This design was run with modified .lib files in place of the original ASAP7 PDK's. Gate delays, capacitances and power were changed (see the excerpt below), so these are not the results of the original ASAP7. The PDK's .lef, .gds and wire RC files are unchanged.

[config.mk]
export PLATFORM = asap7
export DESIGN_NAME = parking_entry_arbiter_flat
export DESIGN_NICKNAME = d
export VERILOG_FILES = /design/src/rtl/parking_pkg.sv /design/src/rtl/parking_entry_arbiter_if.sv /design/src/rtl/occupancy_counter.sv /design/src/rtl/parking_entry_arbiter.sv /design/src/flat_wrapper.sv
export SDC_FILE = /design/constraint.sdc
export NUM_CORES = 1
export LEC_CHECK = 0
export ABC_CLOCK_PERIOD_IN_PS = 220
export BC_NLDM_LIB_FILES = /design/modified/asap7sc7p5t_AO_RVT_FF_nldm_211120.lib /design/modified/asap7sc7p5t_INVBUF_RVT_FF_nldm_220122.lib /design/modified/asap7sc7p5t_OA_RVT_FF_nldm_211120.lib /design/modified/asap7sc7p5t_SIMPLE_RVT_FF_nldm_211120.lib /design/modified/asap7sc7p5t_SEQ_RVT_FF_nldm_220123.lib
export BUFFER_PORTS_ARGS = -buffer_cell BUFx2_ASAP7_75t_R
export CORE_ASPECT_RATIO = 0.6
export CORE_MARGIN = 1
export CORE_UTILIZATION = 54
export CORNER = BC
export CTS_CLUSTER_SIZE = 10
export DETAILED_ROUTE_END_ITERATION = 7
export PLACE_DENSITY_LB_ADDON = 0.15
export RECOVER_POWER = 100
export SKIP_LAST_GASP = 1
export SYNTH_ARGS = -nofsm -noshare
export SYNTH_HDL_FRONTEND = slang
export SYNTH_SLANG_ARGS = --single-unit
[constraint.sdc]
# times in ps, capacitances in fF
create_clock -name clk -period 220 [get_ports clk]
set_input_delay 33 -clock clk [delete_from_list [all_inputs] [get_ports clk]]
set_output_delay 33 -clock clk [all_outputs]
set_load 5 [all_outputs]
[src/rtl/parking_pkg.sv]
// Shared definitions for the parking entry arbiter: FSM state encoding,
// lane identifiers, default sizing and the lockout threshold.
package parking_pkg;

  typedef enum logic [2:0] {
    IDLE,
    GRANT,
    ISSUE,
    WAIT_RESULT,
    WAIT_CLOSE
  } state_t;

  typedef enum logic {
    LANE_A = 1'b0,
    LANE_B = 1'b1
  } lane_t;

  localparam int DEF_CAPACITY   = 8;
  localparam int DEF_TIMEOUT    = 16;
  localparam int LOCK_THRESHOLD = 3;

  function automatic lane_t other_lane(input lane_t l);
    return (l == LANE_A) ? LANE_B : LANE_A;
  endfunction

endpackage

[src/rtl/parking_entry_arbiter_if.sv]
// Link between the arbiter and the shared parking access controller:
// password strobe/value towards the controller, gate outcome back.
interface parking_entry_arbiter_if;

  logic       try_psswrd_o;
  logic [7:0] psswrd_atmpt_o;
  logic       gate_open_i;
  logic       gate_alarm_i;
  logic       gate_closed_i;

  modport master (
    output try_psswrd_o,
    output psswrd_atmpt_o,
    input  gate_open_i,
    input  gate_alarm_i,
    input  gate_closed_i
  );

  modport slave (
    input  try_psswrd_o,
    input  psswrd_atmpt_o,
    output gate_open_i,
    output gate_alarm_i,
    output gate_closed_i
  );

endinterface

[src/rtl/occupancy_counter.sv]
// Lot occupancy: saturating up/down counter. A simultaneous entry and exit
// cancel out; exits never take the count below zero.
module occupancy_counter #(
  parameter int CAPACITY = 8,
  parameter int CNT_W    = 4
) (
  input  logic             clk,
  input  logic             rst,
  input  logic             inc,
  input  logic             dec,
  output logic [CNT_W-1:0] count,
  output logic             full
);

  localparam logic [CNT_W-1:0] CAP_V = CNT_W'(CAPACITY);

  // Count register, saturating at both ends
  always_ff @(posedge clk or negedge rst) begin
    if (!rst) begin
      count <= '0;
    end else if (inc && !dec) begin
      if (count != CAP_V) count <= count + 1'b1;
    end else if (dec && !inc) begin
      if (count != '0) count <= count - 1'b1;
    end
  end

  assign full = (count == CAP_V);

endmodule

[src/rtl/parking_entry_arbiter.sv]
// Round-robin arbiter sharing one parking access controller between entry
// lanes A and B. Optional macro LANE_LOCKOUT_EN adds per-lane lockout after
// three consecutive rejects, with lock_a/lock_b outputs and an unlock input.
module parking_entry_arbiter
  import parking_pkg::*;
#(
  parameter int CAPACITY = DEF_CAPACITY,
  parameter int CNT_W    = 4,
  parameter int TIMEOUT  = DEF_TIMEOUT,
  parameter int TO_W     = 5
) (
  input  logic                   clk,
  input  logic                   rst,
  input  logic                   req_a,
  input  logic                   req_b,
  input  logic [7:0]             psswrd_a,
  input  logic [7:0]             psswrd_b,
  input  logic                   car_exit,
  parking_entry_arbiter_if.master ctrl,
  output logic                   grant_a,
  output logic                   grant_b,
  output logic                   done_a,
  output logic                   done_b,
  output logic                   reject_a,
  output logic                   reject_b,
  output logic                   full,
  output logic [CNT_W-1:0]       occupancy
`ifdef LANE_LOCKOUT_EN
  ,
  input  logic                   unlock,
  output logic                   lock_a,
  output logic                   lock_b
`endif
);

  localparam logic [TO_W-1:0] TO_LAST = TO_W'(TIMEOUT - 1);

  state_t          state, next_state;
  lane_t           owner, rr_ptr, winner;
  logic [7:0]      pw_latch;
  logic [TO_W-1:0] to_cnt;
  logic            load, finish_ok, finish_rej;
  logic            eff_a, eff_b;
  logic            lock_mask_a, lock_mask_b;
  logic            active;

  // A lane whose done/reject is pulsing is still holding its request this
  // cycle, so it is masked to avoid re-granting a finished session.
  assign eff_a = req_a && !done_a && !reject_a && !lock_mask_a;
  assign eff_b = req_b && !done_b && !reject_b && !lock_mask_b;

  // Next-state and transaction control
  always_comb begin
    next_state = state;
    load       = 1'b0;
    winner     = rr_ptr;
    finish_ok  = 1'b0;
    finish_rej = 1'b0;
    case (state)
      IDLE: begin
        if (!full && (eff_a || eff_b)) begin
          load       = 1'b1;
          next_state = GRANT;
          if (eff_a && eff_b) winner = rr_ptr;
          else if (eff_a)     winner = LANE_A;
          else                winner = LANE_B;
        end
      end
      GRANT: next_state = ISSUE;
      ISSUE: next_state = WAIT_RESULT;
      WAIT_RESULT: begin
        if (ctrl.gate_alarm_i) begin
          finish_rej = 1'b1;
          next_state = IDLE;
        end else if (ctrl.gate_open_i) begin
          next_state = WAIT_CLOSE;
        end else if (to_cnt == TO_LAST) begin
          finish_rej = 1'b1;
          next_state = IDLE;
        end
      end
      WAIT_CLOSE: begin
        if (ctrl.gate_closed_i) begin
          finish_ok  = 1'b1;
          next_state = IDLE;
        end
      end
      default: next_state = IDLE;
    endcase
  end

  // State, session ownership, timeout counter, pointer and result pulses
  always_ff @(posedge clk or negedge rst) begin
    if (!rst) begin
      state    <= IDLE;
      owner    <= LANE_A;
      rr_ptr   <= LANE_A;
      pw_latch <= 8'h00;
      to_cnt   <= '0;
      done_a   <= 1'b0;
      done_b   <= 1'b0;
      reject_a <= 1'b0;
      reject_b <= 1'b0;
    end else begin
      state <= next_state;
      if (load) begin
        owner    <= winner;
        pw_latch <= (winner == LANE_A) ? psswrd_a : psswrd_b;
      end
      if (state == ISSUE)            to_cnt <= '0;
      else if (state == WAIT_RESULT) to_cnt <= to_cnt + 1'b1;
      if (finish_ok || finish_rej) rr_ptr <= other_lane(rr_ptr);
      done_a   <= finish_ok  && (owner == LANE_A);
      done_b   <= finish_ok  && (owner == LANE_B);
      reject_a <= finish_rej && (owner == LANE_A);
      reject_b <= finish_rej && (owner == LANE_B);
    end
  end

  assign active              = (state != IDLE);
  assign grant_a             = active && (owner == LANE_A);
  assign grant_b             = active && (owner == LANE_B);
  assign ctrl.try_psswrd_o   = (state == ISSUE);
  assign ctrl.psswrd_atmpt_o = active ? pw_latch : 8'h00;

  occupancy_counter #(
    .CAPACITY(CAPACITY),
    .CNT_W   (CNT_W)
  ) u_occ (
    .clk  (clk),
    .rst  (rst),
    .inc  (finish_ok),
    .dec  (car_exit),
    .count(occupancy),
    .full (full)
  );

`ifdef LANE_LOCKOUT_EN
  localparam logic [1:0] LOCK_LAST = 2'(LOCK_THRESHOLD - 1);

  logic [1:0] rej_cnt_a, rej_cnt_b;
  logic       lock_a_q, lock_b_q;

  // Consecutive-reject tracking per lane; unlock clears everything
  always_ff @(posedge clk or negedge rst) begin
    if (!rst) begin
      rej_cnt_a <= 2'd0;
      rej_cnt_b <= 2'd0;
      lock_a_q  <= 1'b0;
      lock_b_q  <= 1'b0;
    end else if (unlock) begin
      rej_cnt_a <= 2'd0;
      rej_cnt_b <= 2'd0;
      lock_a_q  <= 1'b0;
      lock_b_q  <= 1'b0;
    end else begin
      if (finish_ok && owner == LANE_A) begin
        rej_cnt_a <= 2'd0;
      end else if (finish_rej && owner == LANE_A) begin
        if (rej_cnt_a == LOCK_LAST) lock_a_q <= 1'b1;
        if (rej_cnt_a != 2'd3)      rej_cnt_a <= rej_cnt_a + 1'b1;
      end
      if (finish_ok && owner == LANE_B) begin
        rej_cnt_b <= 2'd0;
      end else if (finish_rej && owner == LANE_B) begin
        if (rej_cnt_b == LOCK_LAST) lock_b_q <= 1'b1;
        if (rej_cnt_b != 2'd3)      rej_cnt_b <= rej_cnt_b + 1'b1;
      end
    end
  end

  assign lock_a      = lock_a_q;
  assign lock_b      = lock_b_q;
  assign lock_mask_a = lock_a_q;
  assign lock_mask_b = lock_b_q;
`else
  assign lock_mask_a = 1'b0;
  assign lock_mask_b = 1'b0;
`endif

endmodule

[src/flat_wrapper.sv]
// flat-port wrapper written by rule: the top's interface ports become plain ports
module parking_entry_arbiter_flat import parking_pkg::*;
#(
  parameter int CAPACITY = DEF_CAPACITY,
  parameter int CNT_W    = 4,
  parameter int TIMEOUT  = DEF_TIMEOUT,
  parameter int TO_W     = 5
)
  (clk, rst, req_a, req_b, psswrd_a, psswrd_b, car_exit, grant_a, grant_b, done_a, done_b, reject_a, reject_b, full, occupancy, ctrl_try_psswrd_o, ctrl_psswrd_atmpt_o, ctrl_gate_open_i, ctrl_gate_alarm_i, ctrl_gate_closed_i);
  parking_entry_arbiter_if ctrl_i ();
  input  logic clk;
  input  logic rst;
  input  logic req_a;
  input  logic req_b;
  input  logic [7:0] psswrd_a;
  input  logic [7:0] psswrd_b;
  input  logic car_exit;
  output logic grant_a;
  output logic grant_b;
  output logic done_a;
  output logic done_b;
  output logic reject_a;
  output logic reject_b;
  output logic full;
  output logic [CNT_W-1:0] occupancy;
  output wire logic [$bits(ctrl_i.try_psswrd_o)-1:0] ctrl_try_psswrd_o;
  output wire logic [$bits(ctrl_i.psswrd_atmpt_o)-1:0] ctrl_psswrd_atmpt_o;
  input wire logic [$bits(ctrl_i.gate_open_i)-1:0] ctrl_gate_open_i;
  input wire logic [$bits(ctrl_i.gate_alarm_i)-1:0] ctrl_gate_alarm_i;
  input wire logic [$bits(ctrl_i.gate_closed_i)-1:0] ctrl_gate_closed_i;
  assign ctrl_try_psswrd_o = ctrl_i.try_psswrd_o;
  assign ctrl_psswrd_atmpt_o = ctrl_i.psswrd_atmpt_o;
  assign ctrl_i.gate_open_i = ctrl_gate_open_i;
  assign ctrl_i.gate_alarm_i = ctrl_gate_alarm_i;
  assign ctrl_i.gate_closed_i = ctrl_gate_closed_i;
  parking_entry_arbiter #(.CAPACITY(CAPACITY), .CNT_W(CNT_W), .TIMEOUT(TIMEOUT), .TO_W(TO_W)) u_core (.clk(clk), .rst(rst), .req_a(req_a), .req_b(req_b), .psswrd_a(psswrd_a), .psswrd_b(psswrd_b), .car_exit(car_exit), .ctrl(ctrl_i), .grant_a(grant_a), .grant_b(grant_b), .done_a(done_a), .done_b(done_b), .reject_a(reject_a), .reject_b(reject_b), .full(full), .occupancy(occupancy));
endmodule
[asap7_excerpts/config.mk]
# Some lines of asap7/config.mk
# A value set with ?= is a default, which the design's own settings replace.
export DONT_USE_CELLS          = *x1p*_ASAP7* *xp*_ASAP7*
export DONT_USE_CELLS          += SDF* ICG*
export IO_PLACER_H             ?= M4
export IO_PLACER_V             ?= M5
export MIN_ROUTING_LAYER       ?= M2
export MIN_CLK_ROUTING_LAYER   ?= M4
export MAX_ROUTING_LAYER       ?= M7
[asap7_excerpts/tech.lef]
# Some lines of asap7/lef/asap7_tech_1x_201209.lef
LAYER M1
  TYPE ROUTING ;
  DIRECTION VERTICAL ;
  PITCH 0.036 ;
  WIDTH 0.018 ;
END M1
LAYER M2
  TYPE ROUTING ;
  DIRECTION HORIZONTAL ;
  WIDTH 0.018 ;
  PITCH 0.045 0.036 ;
END M2
LAYER M3
  TYPE ROUTING ;
  DIRECTION VERTICAL ;
  PITCH 0.036 ;
  WIDTH 0.018 ;
END M3
LAYER M4
  TYPE ROUTING ;
  DIRECTION HORIZONTAL ;
  PITCH 0.048 ;
  WIDTH 0.024 ;
END M4
LAYER M5
  TYPE ROUTING ;
  DIRECTION VERTICAL ;
  PITCH 0.048 ;
  WIDTH 0.024 ;
END M5
LAYER M6
  TYPE ROUTING ;
  DIRECTION HORIZONTAL ;
  PITCH 0.064 ;
  WIDTH 0.032 ;
END M6
LAYER M7
  TYPE ROUTING ;
  DIRECTION VERTICAL ;
  PITCH 0.064 ;
  WIDTH 0.032 ;
  TYPE ROUTING ;
  DIRECTION VERTICAL ;
END M7
# Some lines of asap7/lef/asap7sc7p5t_28_R_1x_220121a.lef
SITE asap7sc7p5t
  CLASS CORE ;
  SIZE 0.054 BY 0.270 ;
END asap7sc7p5t
[asap7_excerpts/setRC.tcl]
# Some lines of asap7/setRC.tcl
# kohm/um and fF/um, for estimates until the routed wires are extracted.
set_layer_rc -layer M2 -resistance 4.62311E-02 -capacitance 1.84542E-01
set_layer_rc -layer M3 -resistance 3.63251E-02 -capacitance 1.53955E-01
set_layer_rc -layer M4 -resistance 2.03083E-02 -capacitance 1.89434E-01
set_layer_rc -layer M5 -resistance 1.93005E-02 -capacitance 1.71593E-01
set_layer_rc -layer M6 -resistance 1.18619E-02 -capacitance 1.76146E-01
set_layer_rc -layer M7 -resistance 1.25311E-02 -capacitance 1.47030E-01
set_wire_rc -signal -resistance 3.23151E-02 -capacitance 1.73323E-01
set_wire_rc -clock -resistance 5.13971E-02 -capacitance 1.44549E-01
[asap7_excerpts/modified/cells.lib]
/* Modified .lib (not the original ASAP7 values) */
/* An excerpt, not the whole library; the values are the modified ones that the flow read. Cells:
   for some kinds of gate, the type with the most total area after synthesis (run 1). It also covers
   part of the worst setup path after synthesis (run 1). Delay tables are given for some arcs of
   that path, cut to the rows and columns near its slews and loads. Of an arc's conditions, only
   those that set its delay on the path are kept. Further tables are examples, with their first few
   index points only. Units and nominal conditions, the same in each file, are given once. Other
   cells, attributes and tables are omitted. */
/* /design/modified/asap7sc7p5t_AO_RVT_FF_nldm_211120.lib (modified) */
library (asap7sc7p5t_AO_RVT_FF_nldm_211120) {
  delay_model : table_lookup;
  capacitive_load_unit (1,ff);
  leakage_power_unit : "1pW";
  time_unit : "1ps";
  voltage_unit : "1V";
  nom_voltage : 0.77;
  lu_table_template (delay_template_7x7_x1) {
    variable_1 : input_net_transition;
    variable_2 : total_output_net_capacitance;
  }
  cell (AO221x2_ASAP7_75t_R) {
    area : 0.16038;
    pin (Y) {
      direction : output;
      function : "(A1 * A2) + (B1 * B2) + (C)";
      timing () {
        related_pin : "C";
        timing_sense : positive_unate;
        timing_type : combinational;
        when : "(A1 * !A2 * !B1 * !B2)";
        cell_rise (delay_template_7x7_x1) {
          index_1 ("5, 10, 20");
          index_2 ("1.44, 2.88");
          values ( \
            "18.1575, 20.9851", \
            "19.9798, 22.8025", \
            "23.4508, 26.2558" \
          );
        }
      }
    }
    pin (A1) {
      direction : input;
      capacitance : 0.581578;
    }
    pin (A2) {
      direction : input;
      capacitance : 0.543266;
    }
    pin (B1) {
      direction : input;
      capacitance : 0.633398;
    }
    pin (B2) {
      direction : input;
      capacitance : 0.596215;
    }
    pin (C) {
      direction : input;
      capacitance : 0.592738;
    }
  }
  cell (AOI21x1_ASAP7_75t_R) {
    area : 0.11664;
    leakage_power () {
      value : 36.3567;
    }
    pin (Y) {
      direction : output;
      function : "(!A1 * !B) + (!A2 * !B)";
    }
    pin (A1) {
      direction : input;
      capacitance : 1.37617;
    }
    pin (A2) {
      direction : input;
      capacitance : 1.20964;
    }
    pin (B) {
      direction : input;
      capacitance : 1.3782;
    }
  }
}
/* /design/modified/asap7sc7p5t_INVBUF_RVT_FF_nldm_220122.lib (modified) */
library (asap7sc7p5t_INVBUF_RVT_FF_nldm_211120) {
  lu_table_template (delay_template_7x7_x1) {
    variable_1 : input_net_transition;
    variable_2 : total_output_net_capacitance;
  }
  cell (BUFx6f_ASAP7_75t_R) {
    area : 0.1458;
    leakage_power () {
      value : 153.949;
    }
    pin (Y) {
      direction : output;
      function : "A";
      timing () {
        related_pin : "A";
        timing_sense : positive_unate;
        timing_type : combinational;
        cell_fall (delay_template_7x7_x1) {
          index_1 ("10, 20");
          index_2 ("2.88, 5.76");
          values ( \
            "12.1622, 13.6355", \
            "14.9609, 16.4571" \
          );
        }
      }
    }
    pin (A) {
      direction : input;
      capacitance : 1.10652;
    }
  }
  cell (INVx1_ASAP7_75t_R) {
    area : 0.04374;
    leakage_power () {
      value : 15.3296;
    }
    pin (Y) {
      direction : output;
      function : "!A";
      timing () {
        related_pin : "A";
        timing_sense : negative_unate;
        timing_type : combinational;
        cell_rise (delay_template_7x7_x1) {
          index_1 ("5, 10");
          index_2 ("0.72, 1.44");
          values ( \
            "6.17767, 8.52665", \
            "7.93568, 10.5269" \
          );
        }
      }
    }
    pin (A) {
      direction : input;
      capacitance : 0.615344;
    }
  }
}
/* /design/modified/asap7sc7p5t_OA_RVT_FF_nldm_211120.lib (modified) */
library (asap7sc7p5t_OA_RVT_FF_nldm_211120) {
  lu_table_template (delay_template_7x7_x1) {
    variable_1 : input_net_transition;
    variable_2 : total_output_net_capacitance;
  }
  power_lut_template (power_template_7x7_x1) {
    variable_1 : input_transition_time;
    variable_2 : total_output_net_capacitance;
  }
  cell (OA222x2_ASAP7_75t_R) {
    area : 0.17496;
    leakage_power () {
      value : 66.1426;
    }
    pin (Y) {
      direction : output;
      function : "(A1 * B1 * C1) + (A1 * B1 * C2) + (A1 * B2 * C1) + (A1 * B2 * C2) + (A2 * B1 * C1) + (A2 * B1 * C2) + (A2 * B2 * C1) + (A2 * B2 * C2)";
      timing () {
        related_pin : "A1";
        timing_sense : positive_unate;
        timing_type : combinational;
        cell_rise (delay_template_7x7_x1) {
          index_1 ("5, 10, 20");
          index_2 ("1.44, 2.88, 5.76");
          values ( \
            "21.6482, 24.4058, 28.9295", \
            "22.7605, 25.5103, 30.0373", \
            "25.1278, 27.8888, 32.3955" \
          );
        }
      }
      internal_power () {
        related_pin : "C2";
        when : "(!A1 * A2 * !B1 * B2 * !C1)";
        rise_power (power_template_7x7_x1) {
          index_1 ("5, 10, 20");
          index_2 ("1.44, 2.88, 5.76");
          values ( \
            "0.183075, 0.183808, 0.187979", \
            "0.180484, 0.181087, 0.185682", \
            "0.177569, 0.17797, 0.182416" \
          );
        }
      }
    }
    pin (A1) {
      direction : input;
      capacitance : 0.665905;
    }
    pin (A2) {
      direction : input;
      capacitance : 0.621548;
    }
    pin (B1) {
      direction : input;
      capacitance : 0.620291;
    }
    pin (B2) {
      direction : input;
      capacitance : 0.573832;
    }
    pin (C1) {
      direction : input;
      capacitance : 0.623871;
    }
    pin (C2) {
      direction : input;
      capacitance : 0.589814;
    }
  }
}
/* /design/modified/asap7sc7p5t_SIMPLE_RVT_FF_nldm_211120.lib (modified) */
library (asap7sc7p5t_SIMPLE_RVT_FF_nldm_250407) {
  lu_table_template (delay_template_7x7) {
    variable_1 : input_net_transition;
    variable_2 : total_output_net_capacitance;
  }
  power_lut_template (power_template_7x7) {
    variable_1 : input_transition_time;
    variable_2 : total_output_net_capacitance;
  }
  cell (AND3x1_ASAP7_75t_R) {
    area : 0.08748;
    cell_leakage_power : 29.6619;
    leakage_power () {
      value : 29.6619;
    }
    pin (Y) {
      direction : output;
      function : "(A * B * C)";
      timing () {
        related_pin : "A";
        timing_sense : positive_unate;
        timing_type : combinational;
        cell_rise (delay_template_7x7) {
          index_1 ("5, 10, 20");
          index_2 ("0.72, 1.44, 2.88");
          values ( \
            "16.1947, 18.8268, 23.3212", \
            "17.4858, 20.1032, 24.5907", \
            "20.0451, 22.6762, 27.1778" \
          );
        }
      }
    }
    pin (A) {
      direction : input;
      capacitance : 0.54879;
    }
    pin (B) {
      direction : input;
      capacitance : 0.514455;
    }
    pin (C) {
      direction : input;
      capacitance : 0.54215;
    }
  }
  cell (FAx1_ASAP7_75t_R) {
    area : 0.20412;
    cell_leakage_power : 69.8064;
    leakage_power () {
      value : 69.8064;
    }
    pin (CON) {
      direction : output;
      function : "(!A * !B) + (!A * !CI) + (!B * !CI)";
      timing () {
        related_pin : "CI";
        timing_sense : negative_unate;
        timing_type : combinational;
        when : "(!A * B)";
        cell_rise (delay_template_7x7) {
          index_1 ("5, 10");
          index_2 ("0.72, 1.44");
          values ( \
            "14.0138, 18.0513", \
            "15.4962, 19.5598" \
          );
        }
      }
    }
    pin (SN) {
      direction : output;
      function : "(A * B * !CI) + (A * !B * CI) + (!A * B * CI) + (!A * !B * !CI)";
    }
    pin (A) {
      direction : input;
      capacitance : 1.57333;
    }
    pin (B) {
      direction : input;
      capacitance : 1.72632;
    }
    pin (CI) {
      direction : input;
      capacitance : 1.27149;
    }
  }
  cell (NAND2x1_ASAP7_75t_R) {
    area : 0.08748;
    cell_leakage_power : 40.1625;
    leakage_power () {
      value : 40.1625;
    }
    pin (Y) {
      direction : output;
      function : "(!A) + (!B)";
    }
    pin (A) {
      direction : input;
      capacitance : 1.02503;
    }
    pin (B) {
      direction : input;
      capacitance : 1.02652;
    }
  }
  cell (NAND2x2_ASAP7_75t_R) {
    area : 0.1458;
    pin (Y) {
      direction : output;
      function : "(!A) + (!B)";
      timing () {
        related_pin : "B";
        timing_sense : negative_unate;
        timing_type : combinational;
        cell_fall (delay_template_7x7) {
          index_1 ("10, 20, 40");
          index_2 ("1.44, 2.88, 5.76, 11.52");
          values ( \
            "4.49912, 5.8133, 7.96883, 12.1494", \
            "5.44135, 7.17654, 9.92871, 14.3266", \
            "6.50727, 8.82565, 12.4819, 18.1462" \
          );
        }
      }
    }
    pin (A) {
      direction : input;
      capacitance : 1.99414;
    }
    pin (B) {
      direction : input;
      capacitance : 2.11067;
    }
  }
  cell (NOR2x1_ASAP7_75t_R) {
    area : 0.08748;
    cell_leakage_power : 31.1936;
    leakage_power () {
      value : 31.1936;
    }
    pin (Y) {
      direction : output;
      function : "(!A * !B)";
      timing () {
        related_pin : "A";
        timing_sense : negative_unate;
        timing_type : combinational;
        cell_rise (delay_template_7x7) {
          index_1 ("5, 10, 20");
          index_2 ("0.72, 1.44, 2.88");
          values ( \
            "6.79579, 8.68784, 12.3885", \
            "8.01646, 9.9689, 13.688", \
            "9.58907, 11.9169, 16.0495" \
          );
        }
      }
      internal_power () {
        related_pin : "B";
        rise_power (power_template_7x7) {
          index_1 ("5, 10, 20");
          index_2 ("0.72, 1.44");
          values ( \
            "0.617744, 0.63202", \
            "0.601871, 0.61371", \
            "0.599066, 0.605073" \
          );
        }
      }
    }
    pin (A) {
      direction : input;
      capacitance : 0.795291;
    }
    pin (B) {
      direction : input;
      capacitance : 0.806059;
    }
  }
  cell (OR3x1_ASAP7_75t_R) {
    area : 0.08748;
    cell_leakage_power : 32.0349;
    leakage_power () {
      value : 32.0349;
    }
    pin (Y) {
      direction : output;
      function : "(A) + (B) + (C)";
    }
    pin (A) {
      direction : input;
      capacitance : 0.712528;
    }
    pin (B) {
      direction : input;
      capacitance : 0.668374;
    }
    pin (C) {
      direction : input;
      capacitance : 0.704432;
    }
  }
  cell (OR4x1_ASAP7_75t_R) {
    area : 0.10206;
    pin (Y) {
      direction : output;
      function : "(A) + (B) + (C) + (D)";
      timing () {
        related_pin : "D";
        timing_sense : positive_unate;
        timing_type : combinational;
        cell_fall (delay_template_7x7) {
          index_1 ("5, 10, 20");
          index_2 ("0.72, 1.44");
          values ( \
            "34.3945, 38.2794", \
            "35.4677, 39.3498", \
            "37.5011, 41.3938" \
          );
        }
      }
    }
    pin (A) {
      direction : input;
      capacitance : 0.716054;
    }
    pin (B) {
      direction : input;
      capacitance : 0.668873;
    }
    pin (C) {
      direction : input;
      capacitance : 0.667444;
    }
    pin (D) {
      direction : input;
      capacitance : 0.687183;
    }
  }
  cell (TIEHIx1_ASAP7_75t_R) {
    area : 0.04374;
    cell_leakage_power : 0.648635;
    leakage_power () {
      value : 0.648635;
    }
    pin (H) {
      direction : output;
      function : "1";
    }
  }
  cell (XNOR2x1_ASAP7_75t_R) {
    area : 0.17496;
    cell_leakage_power : 60.4611;
    leakage_power () {
      value : 60.4611;
    }
    pin (Y) {
      direction : output;
      function : "(A * B) + (!A * !B)";
      timing () {
        related_pin : "B";
        timing_sense : positive_unate;
        timing_type : combinational;
        when : "A";
        cell_rise (delay_template_7x7) {
          index_1 ("5, 10, 20");
          index_2 ("0.72, 1.44, 2.88");
          values ( \
            "19.7646, 21.7601, 25.1479", \
            "21.0415, 23.031, 26.424", \
            "23.4179, 25.4284, 28.8482" \
          );
        }
      }
    }
    pin (A) {
      direction : input;
      capacitance : 1.26092;
    }
    pin (B) {
      direction : input;
      capacitance : 1.27443;
    }
  }
}
/* /design/modified/asap7sc7p5t_SEQ_RVT_FF_nldm_220123.lib (modified) */
library (asap7sc7p5t_SEQ_RVT_FF_nldm_220123) {
  lu_table_template (delay_template_7x7) {
    variable_1 : input_net_transition;
    variable_2 : total_output_net_capacitance;
  }
  power_lut_template (passive_power_template_7x1) {
    variable_1 : input_transition_time;
  }
  cell (DFFASRHQNx1_ASAP7_75t_R) {
    area : 0.37908;
    leakage_power () {
      value : 78.1751;
    }
    pin (QN) {
      direction : output;
      function : "IQN";
      timing () {
        related_pin : "CLK";
        timing_sense : non_unate;
        timing_type : rising_edge;
        cell_rise (delay_template_7x7) {
          index_1 ("5, 10");
          index_2 ("2.88, 5.76");
          values ( \
            "37.0443, 44.7867", \
            "38.2667, 46.0075" \
          );
        }
      }
    }
    pin (CLK) {
      direction : input;
      capacitance : 0.417616;
      internal_power () {
        when : "(!D * !RESETN * !SETN * !QN)";
        rise_power (passive_power_template_7x1) {
          index_1 ("5, 10");
          values ( \
            "0.26091, 0.257135" \
          );
        }
      }
    }
    pin (D) {
      direction : input;
      capacitance : 0.517446;
    }
    pin (RESETN) {
      direction : input;
      capacitance : 0.666414;
    }
    pin (SETN) {
      direction : input;
      capacitance : 0.966502;
    }
    ff (IQN,IQNN) {
      clear : "!SETN";
      clocked_on : "CLK";
      next_state : "!D";
      preset : "!RESETN";
    }
  }
}
(results with the modified .lib)
# Word-level counts from Yosys, hierarchy flattened
# Cells that the tools add are included.
# Widths: inputs -> output; s select.
[totals]
register_bits = 26
in_bits = 24
output_inout_bits = 20
elab_cells = 83
[classes]
addsub = 3
eq_ne = 11
n_mux = 27
bitwise = 1
n_reduce_logical = 31
[ops]
columns = ["operator", "n"]
rows = [
  ["$mux 4", 4],
  ["$mux 8", 2],
  ["$mux 3", 5],
  ["$pmux 3 s5", 1],
  ["$logic_and 1x1->1", 14],
  ["$mux 1", 13],
  ["$mux 5", 2],
  ["$logic_not 1->1", 7],
  ["$eq 3x2->1 const B", 2],
  ["$reduce_and 3->1", 2],
  ["$reduce_bool 2->1", 3],
  ["$add 5x1->5 const B", 1],
  ["$eq 5x4->1 const B", 1],
  ["$add 4x1->4 const B", 1],
  ["$eq 4x4->1 const B", 1],
  ["$ne 2x1->1 const B", 2],
  ["$ne 4x3->1 const B", 1],
  ["$ne 4x4->1 const B", 1],
  ["$reduce_bool 4->1", 1],
  ["$sub 4x1->4 const B", 1],
  ["$eq 3x1->1 const B", 1],
  ["$eq 3x3->1 const B", 1],
  ["$logic_not 3->1", 1],
  ["$reduce_bool 3->1", 1],
  ["other kinds (3)", 4],
]

# Logic depth before layout (Yosys ltp)
# Gate-level depths: netlist (run 1).
[depth]
ltp_word = 8
mapped_depth = 8

# Hierarchy
# From an unflattened synthesis (run 1), not the netlist that was laid out.
[unflattened]
hier_cells = 194
hier_area_um2 = 25.223
[by_module_without_submodules]
columns = ["mod", "instances", "cells_each", "area_each_um2", "seq_area_each_um2"]
rows = [
  ["parking_entry_arbiter", 1, 158, 20.718, 8.340],
  ["occupancy_counter", 1, 36, 4.505, 1.516],
]

# Worst setup path before layout (run 1)
# Ideal clock, no wire load.
[synth_path]
kind = "register to register"
start = "register u_core.state[1]"
end = "register u_core.u_occ.count[2]"
setup_time_ps = 13.2
t_arrival_ps = 201.6
t_required_ps = 206.8
path_slack_ps = 5.2
stages_incl_launch_ff = 8
n_path_buf = 1
synth_period_minus_slack_ps = 214.8
cell_sequence = "DFFASRHQNx1 -> NAND2x2 -> OR4x1 -> BUFx6f -> FAx1 -> XOR2x2 -> AO221x2 -> XNOR2x1"
[synth_via]
elab_chain_len = 6
word_cells_on_any_way = 10
cone_classes = "2 x eq/ne; 2 x mux; 6 x reduce/logical"
[synth_lines]
columns = ["element", "line_no", "text"]
rows = [
  ["start: declaration", "parking_entry_arbiter.sv:38", "state_t state, next_state;"],
  ["start signal: assignment", "parking_entry_arbiter.sv:105", "state <= next_state;"],
  ["$eq 3x3->1 *", "parking_entry_arbiter.sv:59", "case (state)"],
  ["$mux 1 *", "parking_entry_arbiter.sv:59", ""],
  ["$logic_not 1->1", "occupancy_counter.sv:23", "end else if (dec && !inc) begin"],
  ["$logic_and 1x1->1", "occupancy_counter.sv:23", ""],
  ["$reduce_bool 2->1 (no line)", "n/a", ""],
  ["$reduce_and 3->1 (no line)", "n/a", ""],
  ["end signal: assignment", "occupancy_counter.sv:22", "if (count != CAP_V) count <= count + 1'b1;"],
  ["end signal: assignment", "occupancy_counter.sv:24", "if (count != '0) count <= count - 1'b1;"],
  ["end: declaration", "occupancy_counter.sv:11", "output logic [CNT_W-1:0] count,"],
]
# Every way passes the cells marked *; elsewhere a longest branch is shown, timed or not.
# A chain may end at the register's enable or synchronous reset.

# Final worst setup path (run 1)
# Same ends and word-level chain as after synthesis.

# The excerpt's cells in the synthesized netlist (run 1)
[synth_cell_usage]
columns = ["cell_type", "n", "total_area_um2"]
rows = [
  ["DFFASRHQNx1", 26, 9.856],
  ["NOR2x1", 16, 1.400],
  ["OA222x2", 8, 1.400],
  ["INVx1", 28, 1.225],
  ["AND3x1", 8, 0.700],
  ["AOI21x1", 5, 0.583],
  ["XNOR2x1", 3, 0.525],
  ["BUFx6f", 3, 0.437],
  ["OR3x1", 5, 0.437],
  ["AO221x2", 2, 0.321],
  ["OR4x1", 3, 0.306],
  ["FAx1", 1, 0.204],
  ["NAND2x1", 2, 0.175],
  ["NAND2x2", 1, 0.146],
  ["TIEHIx1", 1, 0.044],
  ["types not in the excerpt (20)", 39, 4.491],
  ["all cells", 151, 22.249],
]

# Slew, load and delay along the worst setup path after synthesis (run 1)
# Ideal clock, no wire load.
[synth_launch]
kind = "register to register"
launch_clock_arrival_ps = 0.0
[synth_path_arcs]
columns = ["cell_type", "pins", "edges", "input_transition_ps", "fanout", "load_fF", "cell_delay_ps", "t_out_ps"]
rows = [
  ["DFFASRHQNx1", "CLK -> QN", "rise -> rise", 0.0, 6, 5.09, 41.8, 41.8],
  ["NAND2x2", "B -> Y", "rise -> fall", 32.0, 6, 4.11, 9.6, 51.3],
  ["OR4x1", "D -> Y", "fall -> fall", 12.6, 1, 1.10, 38.1, 89.4],
  ["BUFx6f", "A -> Y", "fall -> fall", 16.1, 6, 5.49, 15.2, 104.6],
  ["FAx1", "CI -> CON", "fall -> rise", 7.5, 1, 0.81, 15.3, 119.9],
  ["XOR2x2", "B -> Y", "rise -> rise", 33.9, 1, 0.58, 41.2, 161.2],
  ["AO221x2", "C -> Y", "rise -> rise", 9.6, 1, 1.26, 19.5, 180.6],
  ["XNOR2x1", "B -> Y", "rise -> rise", 12.0, 1, 0.52, 21.0, 201.6],
]
[synth_capture]
t_arrival_ps = 201.6
t_required_ps = 206.8
path_slack_ps = 5.2

(results with the modified .lib)
==> results.sh, run 1 <==
export IMPL_cts_hold_repair_buffers=0
export IMPL_floorplan_die_width_microns=10.3
export IMPL_grt_start_max_net_pins=27
export IMPL_synth_cell_type_count=35
export IMPL_count_of_max_cap_constraint_violations=0
export IMPL_timing_rr_start="u_core.state[1]"
export IMPL_clockPowerShare_pct=9.7
export IMPL_numPlacedInstances=253
export IMPL_ctsRootBufferMaster="BUFx2"
export IMPL_setup_viol_count_final=0
export IMPL_power_density_cell_area_nw_per_um2=35000
export IMPL_final_critical_path_setup_slack_ps=12.0
export IMPL_core_rowCount=18
export IMPL_pre_cts_setup_slack_ps=7.50
export IMPL_setup_worst_path_class="flip-flop to flip-flop"
export IMPL_setup_repair_after_global_routing_missed_its_margin="false"
export IMPL_slew_violations=0
export IMPL_grt_first_pass_wirelength_microns=717
export IMPL_globalRouteOverflowTotal=0
export IMPL_cts_path_max_buffers=2
export IMPL_antenna_cells=0
export IMPL_timing_critical_path_required_ps=242
export IMPL_detailedPlacementHpwl_microns=348
export IMPL_actual_transition_at_the_worst_max_transition_pin_ps=67.8
export IMPL_timing_hold_worst_class="primary input to asynchronous set/reset pin"
export IMPL_part_of_the_total_power_dissipated_in_combinational_logic_pct=63.1
export IMPL_clk_insertion_delay_late_ps=32
export IMPL_routed_wirelength_microns=436
export IMPL_wl_per_cell_microns=1.70
export IMPL_report_final_hold_viol_count=0
export IMPL_r2r_setup_slack_ps=12
export IMPL_finish_net_count=247
export IMPL_floorplan_initialDensity_pct=55.8
export IMPL_net_switching_uw=436
export IMPL_ant_nets=0
export IMPL_ys_ff_latch=26
export IMPL_syn_mean_instance_area_sq_um=0.147
export IMPL_share_of_post_route_cells_with_drive_strength_above_1_pct=38.9
export IMPL_mappedNetlistArea_sq_um=22.2
export IMPL_crit_reg_reg_endpoint="u_core.u_occ.count[2]"
export IMPL_ys_async_sr_fraction_pct=100
export IMPL_seqPwrFrac_pct=27.2
export IMPL_groute_usage_overall_pct=7.66
export IMPL_vdd_drop_max_v=0.00761
export IMPL_dr_vias_cell=6.58
export IMPL_io_pins=44
export IMPL_post_cts_setup_buffer_count=0
export IMPL_reg2regPathDepth=6
export IMPL_area_growth_syn_to_layout_pct=23.7
export IMPL_power_switching_share_pct=45.2
export IMPL_fin_hold_ws_ps=8.77
export IMPL_final_setup_tns_ps=0
export IMPL_drtPass1Iterations=2
export IMPL_port_buffers=43
export IMPL_timing_critical_path_fanout_max=6
export IMPL_synth_cells=151
export IMPL_cts_inserted_buffers=3
export IMPL_internal_power_uw=528
export IMPL_mostFrequentLayoutCell="BUFx2"
export IMPL_slew_headroom_pct=78.8
export IMPL_fp_dieArea_sq_um=71.7
export IMPL_clock_pin_slew_on_the_worst_setup_and_hold_paths_ps=27
export IMPL_gp_congestion=0.543
export IMPL_fmaxAchievable_mhz=4810
export IMPL_first_global_vias=1579
export IMPL_first_iter_violations=43
export IMPL_tritoncts="done"
export IMPL_mostFrequentLayoutCells="BUFx2, INVx1, DFFASRHQNx1, TIEHIx1, NOR2x1"
export IMPL_synth_seq_area_share_pct=44.3
export IMPL_instances_no_fill=257
export IMPL_detail_route_drc_violations=0
export IMPL_cts_sinks=26
export IMPL_critPathLaunchType="flip-flop"
export IMPL_routed_via_count=1692
export IMPL_fillcell_total=220
export IMPL_floorplan_core_area_sq_um=39.9
export IMPL_timing_clock_skew_ps=4.30
export IMPL_min_period_over_period_pct=94.5
export IMPL_period_needed_ps=208
export IMPL_crit_arrival_ps=230
export IMPL_ys_warn_count=1
export IMPL_synth_main_ff_cell="DFFASRHQNx1"
export IMPL_power_static_leakage_uw=0.00626
export IMPL_endpoint_kind="flip-flop"
export IMPL_htree_levels=1
export IMPL_post_cts_resize_count=0
export IMPL_fp_dieH_microns=6.97
export IMPL_outcome="complete, no violations"
-- Yosys cell counts, types with 3 or more instances --
master	n	area share, %
INVx1	28	5.5
DFFASRHQNx1	26	44
NOR2x1	16	6.3
AND3x1	8	3.1
OA222x2	8	6.3
AND2x2	6	2.4
AOI21x1	5	2.6
OA21x2	5	2.3
OR3x1	5	2.0
OAI21x1	4	2.1
BUFx2	3	0.98
BUFx6f	3	2.0
OR4x1	3	1.4
XNOR2x1	3	2.4
-- how the worst max path moves through the flow --
stage                  startpoint                     end  slack, ps  cells after the start
2_1_floorplan     u_core.state[1]   u_core.u_occ.count[2]          5                      7
3_3_place_gp   ctrl_gate_closed_i   u_core.u_occ.count[2]         13                      7
3_5_place_dp   ctrl_gate_closed_i   u_core.u_occ.count[2]          8                      7
4_1_cts           u_core.state[1]   u_core.u_occ.count[2]         12                      6
5_1_grt           u_core.state[2]  ctrl_psswrd_atmpt_o[1]          4                      4
6_report          u_core.state[1]   u_core.u_occ.count[2]         12                      6
-- cell type report --
type / count / area [sq um] / share of cell area [%]
multi-input cells: 88 / 10.3 / 37.4
inverters: 29 / 1.27 / 4.61
flip-flops and latches: 26 / 9.86 / 35.8
tie cells: 26 / 1.14 / 4.13
repair buffers: 48 / 3.53 / 12.8
clock buffers: 4 / 0.394 / 1.43
well taps: 36 / 1.05 / 3.81
-- cell families after synthesis --
logic type                 after synthesis  synth area share, %
DFF                                     26                 44.3
other                                    1                0.197
buffers and inverters                   36                 9.11
AOI/OAI and AO/OA                       35                 22.1
and+or+nand+nor                         46                 18.9
adders and majority gates                1                0.917
xor gates and xnor gates                 6                 4.52
-- power groups by stage --
stage	logic, uW	clock network [uW]	registers, uW
global placement	606	0	265
detailed placement	613	0	267
global route	631	100	268
CTS	614	94.7	263
finish	608	93.3	262
floorplan	495	0	257
-- routing by layer --
layer | GRT usage, % | part of all wire (%) | wire, microns | vias to the layer above
M7 | 0 | 0 | 0 | -
M6 | 0 | 0 | 0 | 0
M5 | 2.52 | 5.3 | 23 | 0
M4 | 3.05 | 9.9 | 43 | 27
M3 | 14.0 | 44 | 190 | 115
M2 | 18.3 | 41 | 180 | 928
M1 | - | - | - | 622
-- metrics by stage --
| step | power, uW | utilization, % | area (sq um) |
|---|---|---|---|
| 2_1_floorplan | 752 | - | 23.3 |
| 3_3_place_gp | 872 | 68.2 | 27.2 |
| 3_5_place_dp | 880 | 68.2 | 27.2 |
| 4_1_cts | 972 | 69.2 | 27.6 |
| 5_1_grt | 1000 | 69.0 | 27.5 |
| 6_report | 964 | 69.0 | 27.5 |
-- registers in the layout, indices dropped and copies added (netlist names) --
name and count:
u_core.owner 1, u_core.reject_b 1, u_core.rr_ptr 1, u_core.state 3
u_core.u_occ.count 4, u_core.done_b 1, u_core.done_a 1, u_core.pw_latch 8
u_core.to_cnt 5, u_core.reject_a 1
-- critical path, stage by stage, from the launching register on --
cell and delay, ps:
DFFASRHQNx1 40, NAND2x2 9, OR4x1 43, FAx1 23, XOR2x2 42, AO221x2 20, XNOR2x1 21
(Power assumes the default switching activity.)
==> run 2: changes to the inputs <==
--- a/config.mk
+++ b/config.mk
@@ -10,13 +10,14 @@
 export BUFFER_PORTS_ARGS = -buffer_cell BUFx2_ASAP7_75t_R
 export CORE_ASPECT_RATIO = 0.6
 export CORE_MARGIN = 1
-export CORE_UTILIZATION = 54
+export CORE_UTILIZATION = 45
 export CORNER = BC
 export CTS_CLUSTER_SIZE = 10
 export DETAILED_ROUTE_END_ITERATION = 7
 export PLACE_DENSITY_LB_ADDON = 0.15
 export RECOVER_POWER = 100
 export SKIP_LAST_GASP = 1
+export SLEW_MARGIN = 10
 export SYNTH_ARGS = -nofsm -noshare
 export SYNTH_HDL_FRONTEND = slang
 export SYNTH_SLANG_ARGS = --single-unit
(results with the modified .lib)
==> run 2 against run 1 <==
First-iteration DRC count is 100% higher. Sequential power about the same. Die area rose by 15%. Combinational power about the same. Maximum frequency hardly changed. Register-to-register slack about the same. Utilization down 9.6 points. Sequential share of layout area hardly changed. Via count is 3.8% lower. Final area shrank 0.11%. Count of clock-buffer cells in the layout decreased by 1. Setup slack lost 0.18 ps. Largest power group unchanged.
==> results.sh, run 2 (synthesis gave the netlist of run 1 again) <==
export IMPL_tritoncts="done"
export IMPL_numPlacedInstances=256
export IMPL_grtUsagem3_pct=11.5
export IMPL_period_needed_ps=208
export IMPL_ordered_cell_list_for_the_critical_path="NAND2x1 -> OR4x1 -> FAx1 -> XOR2x2 -> AO221x2 -> XNOR2x1"
export IMPL_critPathLaunchType="flip-flop"
export IMPL_use_m2_pct=15.3
export IMPL_max_stage_delay_ps=44
export IMPL_cts_sinks=26
export IMPL_largestRegisters="u_core.pw_latch x8, u_core.to_cnt x5, u_core.u_occ.count x4"
export IMPL_setup_viol_count_final=0
export IMPL_core_rowCount=19
export IMPL_floorplan_initialDensity_pct=48.1
export IMPL_floorplan_die_width_microns=11.1
export IMPL_outcome="complete, no violations"
export IMPL_slew_headroom_pct=78.0
export IMPL_cts_inserted_buffers=3
export IMPL_largest_register_ffs=8
export IMPL_crit_arrival_ps=229
export IMPL_final_core_util_pct=59.4
export IMPL_actual_transition_at_the_worst_max_transition_pin_ps=70.4
export IMPL_io_pins=44
export IMPL_globalRouteOverflowTotal=0
export IMPL_seqCellArea_sq_um=9.86
export IMPL_setup_worst_path_class="flip-flop to flip-flop"
export IMPL_post_cts_resize_count=0
export IMPL_floorplan_core_area_sq_um=46.3
export IMPL_m4_track_utilization_from_global_routing_pct=2.48
export IMPL_final_critical_path_setup_slack_ps=11.8
export IMPL_crit_reg_reg_endpoint="u_core.u_occ.count[2]"
export IMPL_slew_violations=0
export IMPL_cts_path_max_buffers=2
export IMPL_grt_start_max_net_pins=27
export IMPL_timing_clock_skew_ps=3.58
export IMPL_clock_pin_slew_on_the_worst_setup_and_hold_paths_ps=26
export IMPL_largest_register="u_core.pw_latch"
export IMPL_groute_usage_overall_pct=6.37
export IMPL_globalRoute_busiestLayer="M2"
export IMPL_timing_critical_path_required_ps=241
export IMPL_power_static_leakage_uw=0.00619
export IMPL_port_buffers=43
export IMPL_ant_nets=0
export IMPL_final_setup_tns_ps=0
export IMPL_mostFrequentLayoutCells="BUFx2, INVx1, DFFASRHQNx1, TIEHIx1, NOR2x1"
export IMPL_detailedPlacementHpwl_microns=338
export IMPL_area_growth_syn_to_layout_pct=23.6
export IMPL_count_of_max_cap_constraint_violations=0
export IMPL_fillcell_total=244
export IMPL_drtPass1Iterations=3
export IMPL_pre_cts_setup_slack_ps=8.26
export IMPL_power_density_cell_area_nw_per_um2=34200
export IMPL_ctsRootBufferMaster="BUFx2"
export IMPL_r2r_setup_slack_ps=12
export IMPL_gp_congestion=0.552
export IMPL_antenna_cells=0
export IMPL_routed_via_count=1628
export IMPL_endpoint_kind="flip-flop"
export IMPL_grt_first_pass_wirelength_microns=692
export IMPL_routed_wirelength_microns=419
export IMPL_post_cts_setup_buffer_count=0
export IMPL_timing_hold_worst_class="primary input to asynchronous set/reset pin"
export IMPL_vdd_drop_max_v=0.00745
export IMPL_cts_hold_repair_buffers=0
export IMPL_critical_path_buf_inv_count=0
export IMPL_detail_route_drc_violations=0
export IMPL_mostFrequentLayoutCell="BUFx2"
export IMPL_first_iter_violations=87
export IMPL_fmaxAchievable_mhz=4800
export IMPL_first_global_vias=1588
export IMPL_timing_critical_path_fanout_max=6
export IMPL_clk_insertion_delay_late_ps=33
export IMPL_finish_net_count=248
export IMPL_report_final_hold_viol_count=0
export IMPL_fp_dieH_microns=7.45
export IMPL_min_period_over_period_pct=94.6
export IMPL_total_power_uw=940
export IMPL_setup_repair_after_global_routing_missed_its_margin="false"
export IMPL_multi_input_gate_area_in_the_final_layout_sq_um=10.2
export IMPL_share_of_post_route_cells_with_drive_strength_above_1_pct=38.7
export IMPL_htree_levels=1
export IMPL_cp_slowest_cell="OR4x1"
export IMPL_fp_dieArea_sq_um=82.5
export IMPL_category_of_cells_accounting_for_the_largest_share_of_critical_path_delay="XOR/XNOR gates"
export IMPL_wl_per_cell_microns=1.61
export IMPL_reg2regPathDepth=6
export IMPL_instances_no_fill=260
export IMPL_dr_vias_cell=6.26
export IMPL_timing_rr_start="u_core.state[1]"
[run 2: cell types whose count changed in the layout (fill, tap and decap cells not counted), sizes merged]
cell / before / now
INV: 29 / 30
[run 2: how the worst max path moves through the flow]
stage                       start                     to  cells after the start
2_1_floorplan     u_core.state[1]  u_core.u_occ.count[2]                      7
3_3_place_gp   ctrl_gate_closed_i  u_core.u_occ.count[2]                      7
3_5_place_dp   ctrl_gate_closed_i  u_core.u_occ.count[2]                      7
4_1_cts           u_core.state[1]  u_core.u_occ.count[2]                      6
5_1_grt           u_core.state[2]                grant_b                      4
6_report          u_core.state[1]  u_core.u_occ.count[2]                      6
[run 2: routing by layer]
metal	wire, microns	share of wire [%]	vias up
M1	-	-	624
M2	168	40	892
M3	186	44	86
M4	46	11	26
M5	19	4.5	0
M6	0	0	0
M7	0	0	-
[run 2: cell type report]
| cell class | count | share of cell area [%] |
|---|---|---|
| tie | 26 | 4.14 |
| clock buffer | 3 | 0.795 |
| inverter | 29 | 4.61 |
| timing repair buffer | 49 | 13.1 |
| sequential | 26 | 35.8 |
| clock inverter | 1 | 0.265 |
| tap | 38 | 4.03 |
| multi-input combinational | 88 | 37.2 |
[run 2: through the flow]
stage / area (sq um) / hold slack (ps)
floorplan: 23.3 / 19.5
finish: 27.5 / 8.74
detailed placement: 27.4 / 30.8
global route: 27.5 / 8.90
global placement: 27.4 / 30.3
CTS: 27.7 / 10.8
[run 2: worst register-to-register path: stages (launching register included)]
cell	delay [ps]
DFFASRHQNx1	37
NAND2x1	12
OR4x1	45
FAx1	22
XOR2x2	41
AO221x2	20
XNOR2x1	21
[run 2: report_power, final]
group / switching (uW) / total [uW] / internal, uW
Combinational: 327 / 606 / 279
Sequential: 58.0 / 260 / 202
Clock: 48.2 / 74.4 / 26.2
Total: 433 / 940 / 507
==> run 3: changes to the inputs <==
--- a/config.mk
+++ b/config.mk
@@ -14,7 +14,7 @@
 export CORNER = BC
 export CTS_CLUSTER_SIZE = 10
 export DETAILED_ROUTE_END_ITERATION = 7
-export PLACE_DENSITY_LB_ADDON = 0.15
+export PLACE_DENSITY = 0.68
 export RECOVER_POWER = 100
 export SKIP_LAST_GASP = 1
 export SLEW_MARGIN = 10
(results with the modified .lib)
==> run 3 against run 2 <==
Wire length up 3.6%. Die area unchanged. Setup slack better by 1.1 ps. Non-clock buffer count up 1. Sequential power up 2%. Combinational power up 0.8%. Clock skew down 0.43 ps. Total power up 1.1%. Largest power group unchanged.
==> results.sh, run 3 (synthesis gave the netlist of run 1 again) <==
export IMPL_outcome="complete, no violations"
export IMPL_power_density_cell_area_nw_per_um2=34400
export IMPL_min_period_over_period_pct=94.1
export IMPL_globalRouteOverflowTotal=0
export IMPL_fmaxAchievable_mhz=4830
export IMPL_floorplan_die_width_microns=11.1
export IMPL_setup_worst_path_class="flip-flop to flip-flop"
export IMPL_wl_per_cell_microns=1.66
export IMPL_share_of_post_route_cells_with_drive_strength_above_1_pct=39.5
export IMPL_cts_inserted_buffers=3
export IMPL_grt_first_pass_wirelength_microns=719
export IMPL_fp_dieH_microns=7.45
export IMPL_post_cts_resize_count=0
export IMPL_mostFrequentLayoutCells="BUFx2, INVx1, DFFASRHQNx1, TIEHIx1, NOR2x1"
export IMPL_ordered_cell_list_for_the_critical_path="NAND2x2 -> OR4x1 -> FAx1 -> XOR2x2 -> AO221x2 -> XNOR2x1"
export IMPL_instances_no_fill=261
export IMPL_reg2regPathDepth=6
export IMPL_vdd_drop_max_v=0.00773
export IMPL_r2r_setup_slack_ps=13
export IMPL_groute_usage_overall_pct=6.63
export IMPL_timing_rr_start="u_core.state[1]"
export IMPL_finish_net_count=249
export IMPL_detailedPlacementHpwl_microns=354
export IMPL_setup_repair_after_global_routing_missed_its_margin="false"
export IMPL_largestRegisters="u_core.pw_latch x8, u_core.to_cnt x5, u_core.u_occ.count x4"
export IMPL_actual_transition_at_the_worst_max_transition_pin_ps=69.4
export IMPL_count_of_max_cap_constraint_violations=0
export IMPL_drtPass1Iterations=4
export IMPL_max_stage_delay_ps=43
export IMPL_mostFrequentLayoutCell="BUFx2"
export IMPL_first_iter_violations=65
export IMPL_cts_sinks=26
export IMPL_cts_hold_repair_buffers=0
export IMPL_antenna_cells=0
export IMPL_tritoncts="done"
export IMPL_gp_congestion=0.570
export IMPL_grt_start_max_net_pins=27
export IMPL_report_final_hold_viol_count=0
export IMPL_setup_viol_count_final=0
export IMPL_final_setup_tns_ps=0
export IMPL_power_static_leakage_uw=0.00626
export IMPL_worstSetupEndpoint="u_core.u_occ.count[2]"
export IMPL_largest_register_ffs=8
export IMPL_floorplan_initialDensity_pct=48.1
export IMPL_routed_via_count=1646
export IMPL_period_needed_ps=207
export IMPL_area_growth_syn_to_layout_pct=24.2
export IMPL_htree_levels=1
export IMPL_slew_violations=0
export IMPL_port_buffers=43
export IMPL_dr_vias_cell=6.31
export IMPL_critPathLaunchType="flip-flop"
export IMPL_numPlacedInstances=257
export IMPL_timing_clock_skew_ps=3.16
export IMPL_floorplan_core_area_sq_um=46.3
export IMPL_routed_wirelength_microns=434
export IMPL_first_global_vias=1544
export IMPL_cts_path_max_buffers=2
export IMPL_endpoint_kind="flip-flop"
export IMPL_io_pins=44
export IMPL_timing_critical_path_fanout_max=6
export IMPL_cp_slowest_cell="OR4x1"
export IMPL_largest_register="u_core.pw_latch"
export IMPL_ctsRootBufferMaster="BUFx2"
export IMPL_slew_headroom_pct=78.3
export IMPL_fp_dieArea_sq_um=82.5
export IMPL_detail_route_drc_violations=0
export IMPL_ant_nets=0
export IMPL_crit_reg_reg_endpoint="u_core.u_occ.count[2]"
export IMPL_core_rowCount=19
export IMPL_timing_critical_path_required_ps=242
export IMPL_clk_insertion_delay_late_ps=33
export IMPL_critical_path_startpoint="u_core.state[1]"
export IMPL_clock_pin_slew_on_the_worst_setup_and_hold_paths_ps=26
export IMPL_post_cts_setup_buffer_count=0
export IMPL_timing_hold_worst_class="primary input to asynchronous set/reset pin"
export IMPL_crit_arrival_ps=229
[run 3: changes by cell type in the layout (fill, tap and decap cells not counted), sizes merged]
cell / before / now
BUF: 52 / 53
[run 3: metal layers]
layer,share of wire [%],vias up,wire length (microns),GRT usage (%)
M4,9.0,31,39,2.53
M3,43,97,187,11.3
M1,-,626,-,-
M5,6.0,0,26,2.59
M2,42,892,181,16.5
M7,0,-,0,0
M6,0,0,0,0
[run 3: report_power, final]
part | internal [uW] | leakage [uW] | total [uW] | switching (uW)
clock | 26.2 | 0.000100 | 75.1 | 48.9
sequential | 202 | 0.00121 | 264 | 62.0
combinational | 282 | 0.00495 | 611 | 329
[run 3: worst min-delay path by stage]
stage / end / cells after the start / slack [ps] / start
6_report: u_core.to_cnt[3] / 1 / 8 / rst
4_1_cts: u_core.to_cnt[2] / 1 / 10 / rst
3_3_place_gp: u_core.to_cnt[4] / 1 / 30 / u_core.to_cnt[4]
3_5_place_dp: u_core.to_cnt[4] / 1 / 31 / u_core.to_cnt[4]
5_1_grt: u_core.to_cnt[3] / 1 / 9 / rst
2_1_floorplan: u_core.done_a / 0 / 19 / rst
[run 3: layout make-up]
type | count | area [sq um]
Timing Repair Buffer | 50 | 3.67
Clock buffer | 3 | 0.219
Inverter | 29 | 1.27
Tie cell | 26 | 1.14
Clock inverter | 1 | 0.0729
Sequential cell | 26 | 9.86
Tap cell | 38 | 1.11
Multi-Input combinational cell | 88 | 10.3
Fill cell | 271 | 18.6
[run 3: stage by stage]
| stage | power, uW | hold WS [ps] | util (%) | setup WS, ps | instance area, sq um |
|---|---|---|---|---|---|
| 2_1_floorplan | 752 | 19.5 | - | 5.19 | 23.3 |
| 3_3_place_gp | 880 | 30.4 | 59.3 | 12.7 | 27.5 |
| 3_5_place_dp | 887 | 30.7 | 59.3 | 8.53 | 27.5 |
| 4_1_cts | 961 | 9.53 | 60.0 | 11.7 | 27.7 |
| 5_1_grt | 986 | 8.67 | 59.7 | 3.13 | 27.6 |
| 6_report | 950 | 8.16 | 59.7 | 12.9 | 27.6 |
[run 3: critical path: cells and delay by family (launching register included)]
kind	cells	cell delay, ps
XOR/XNOR	2	62
flip-flops	1	41
adder cells (fa/ha/maj)	1	21
AO/OA/AOI/OAI	1	20
AND/OR/NAND/NOR	2	52
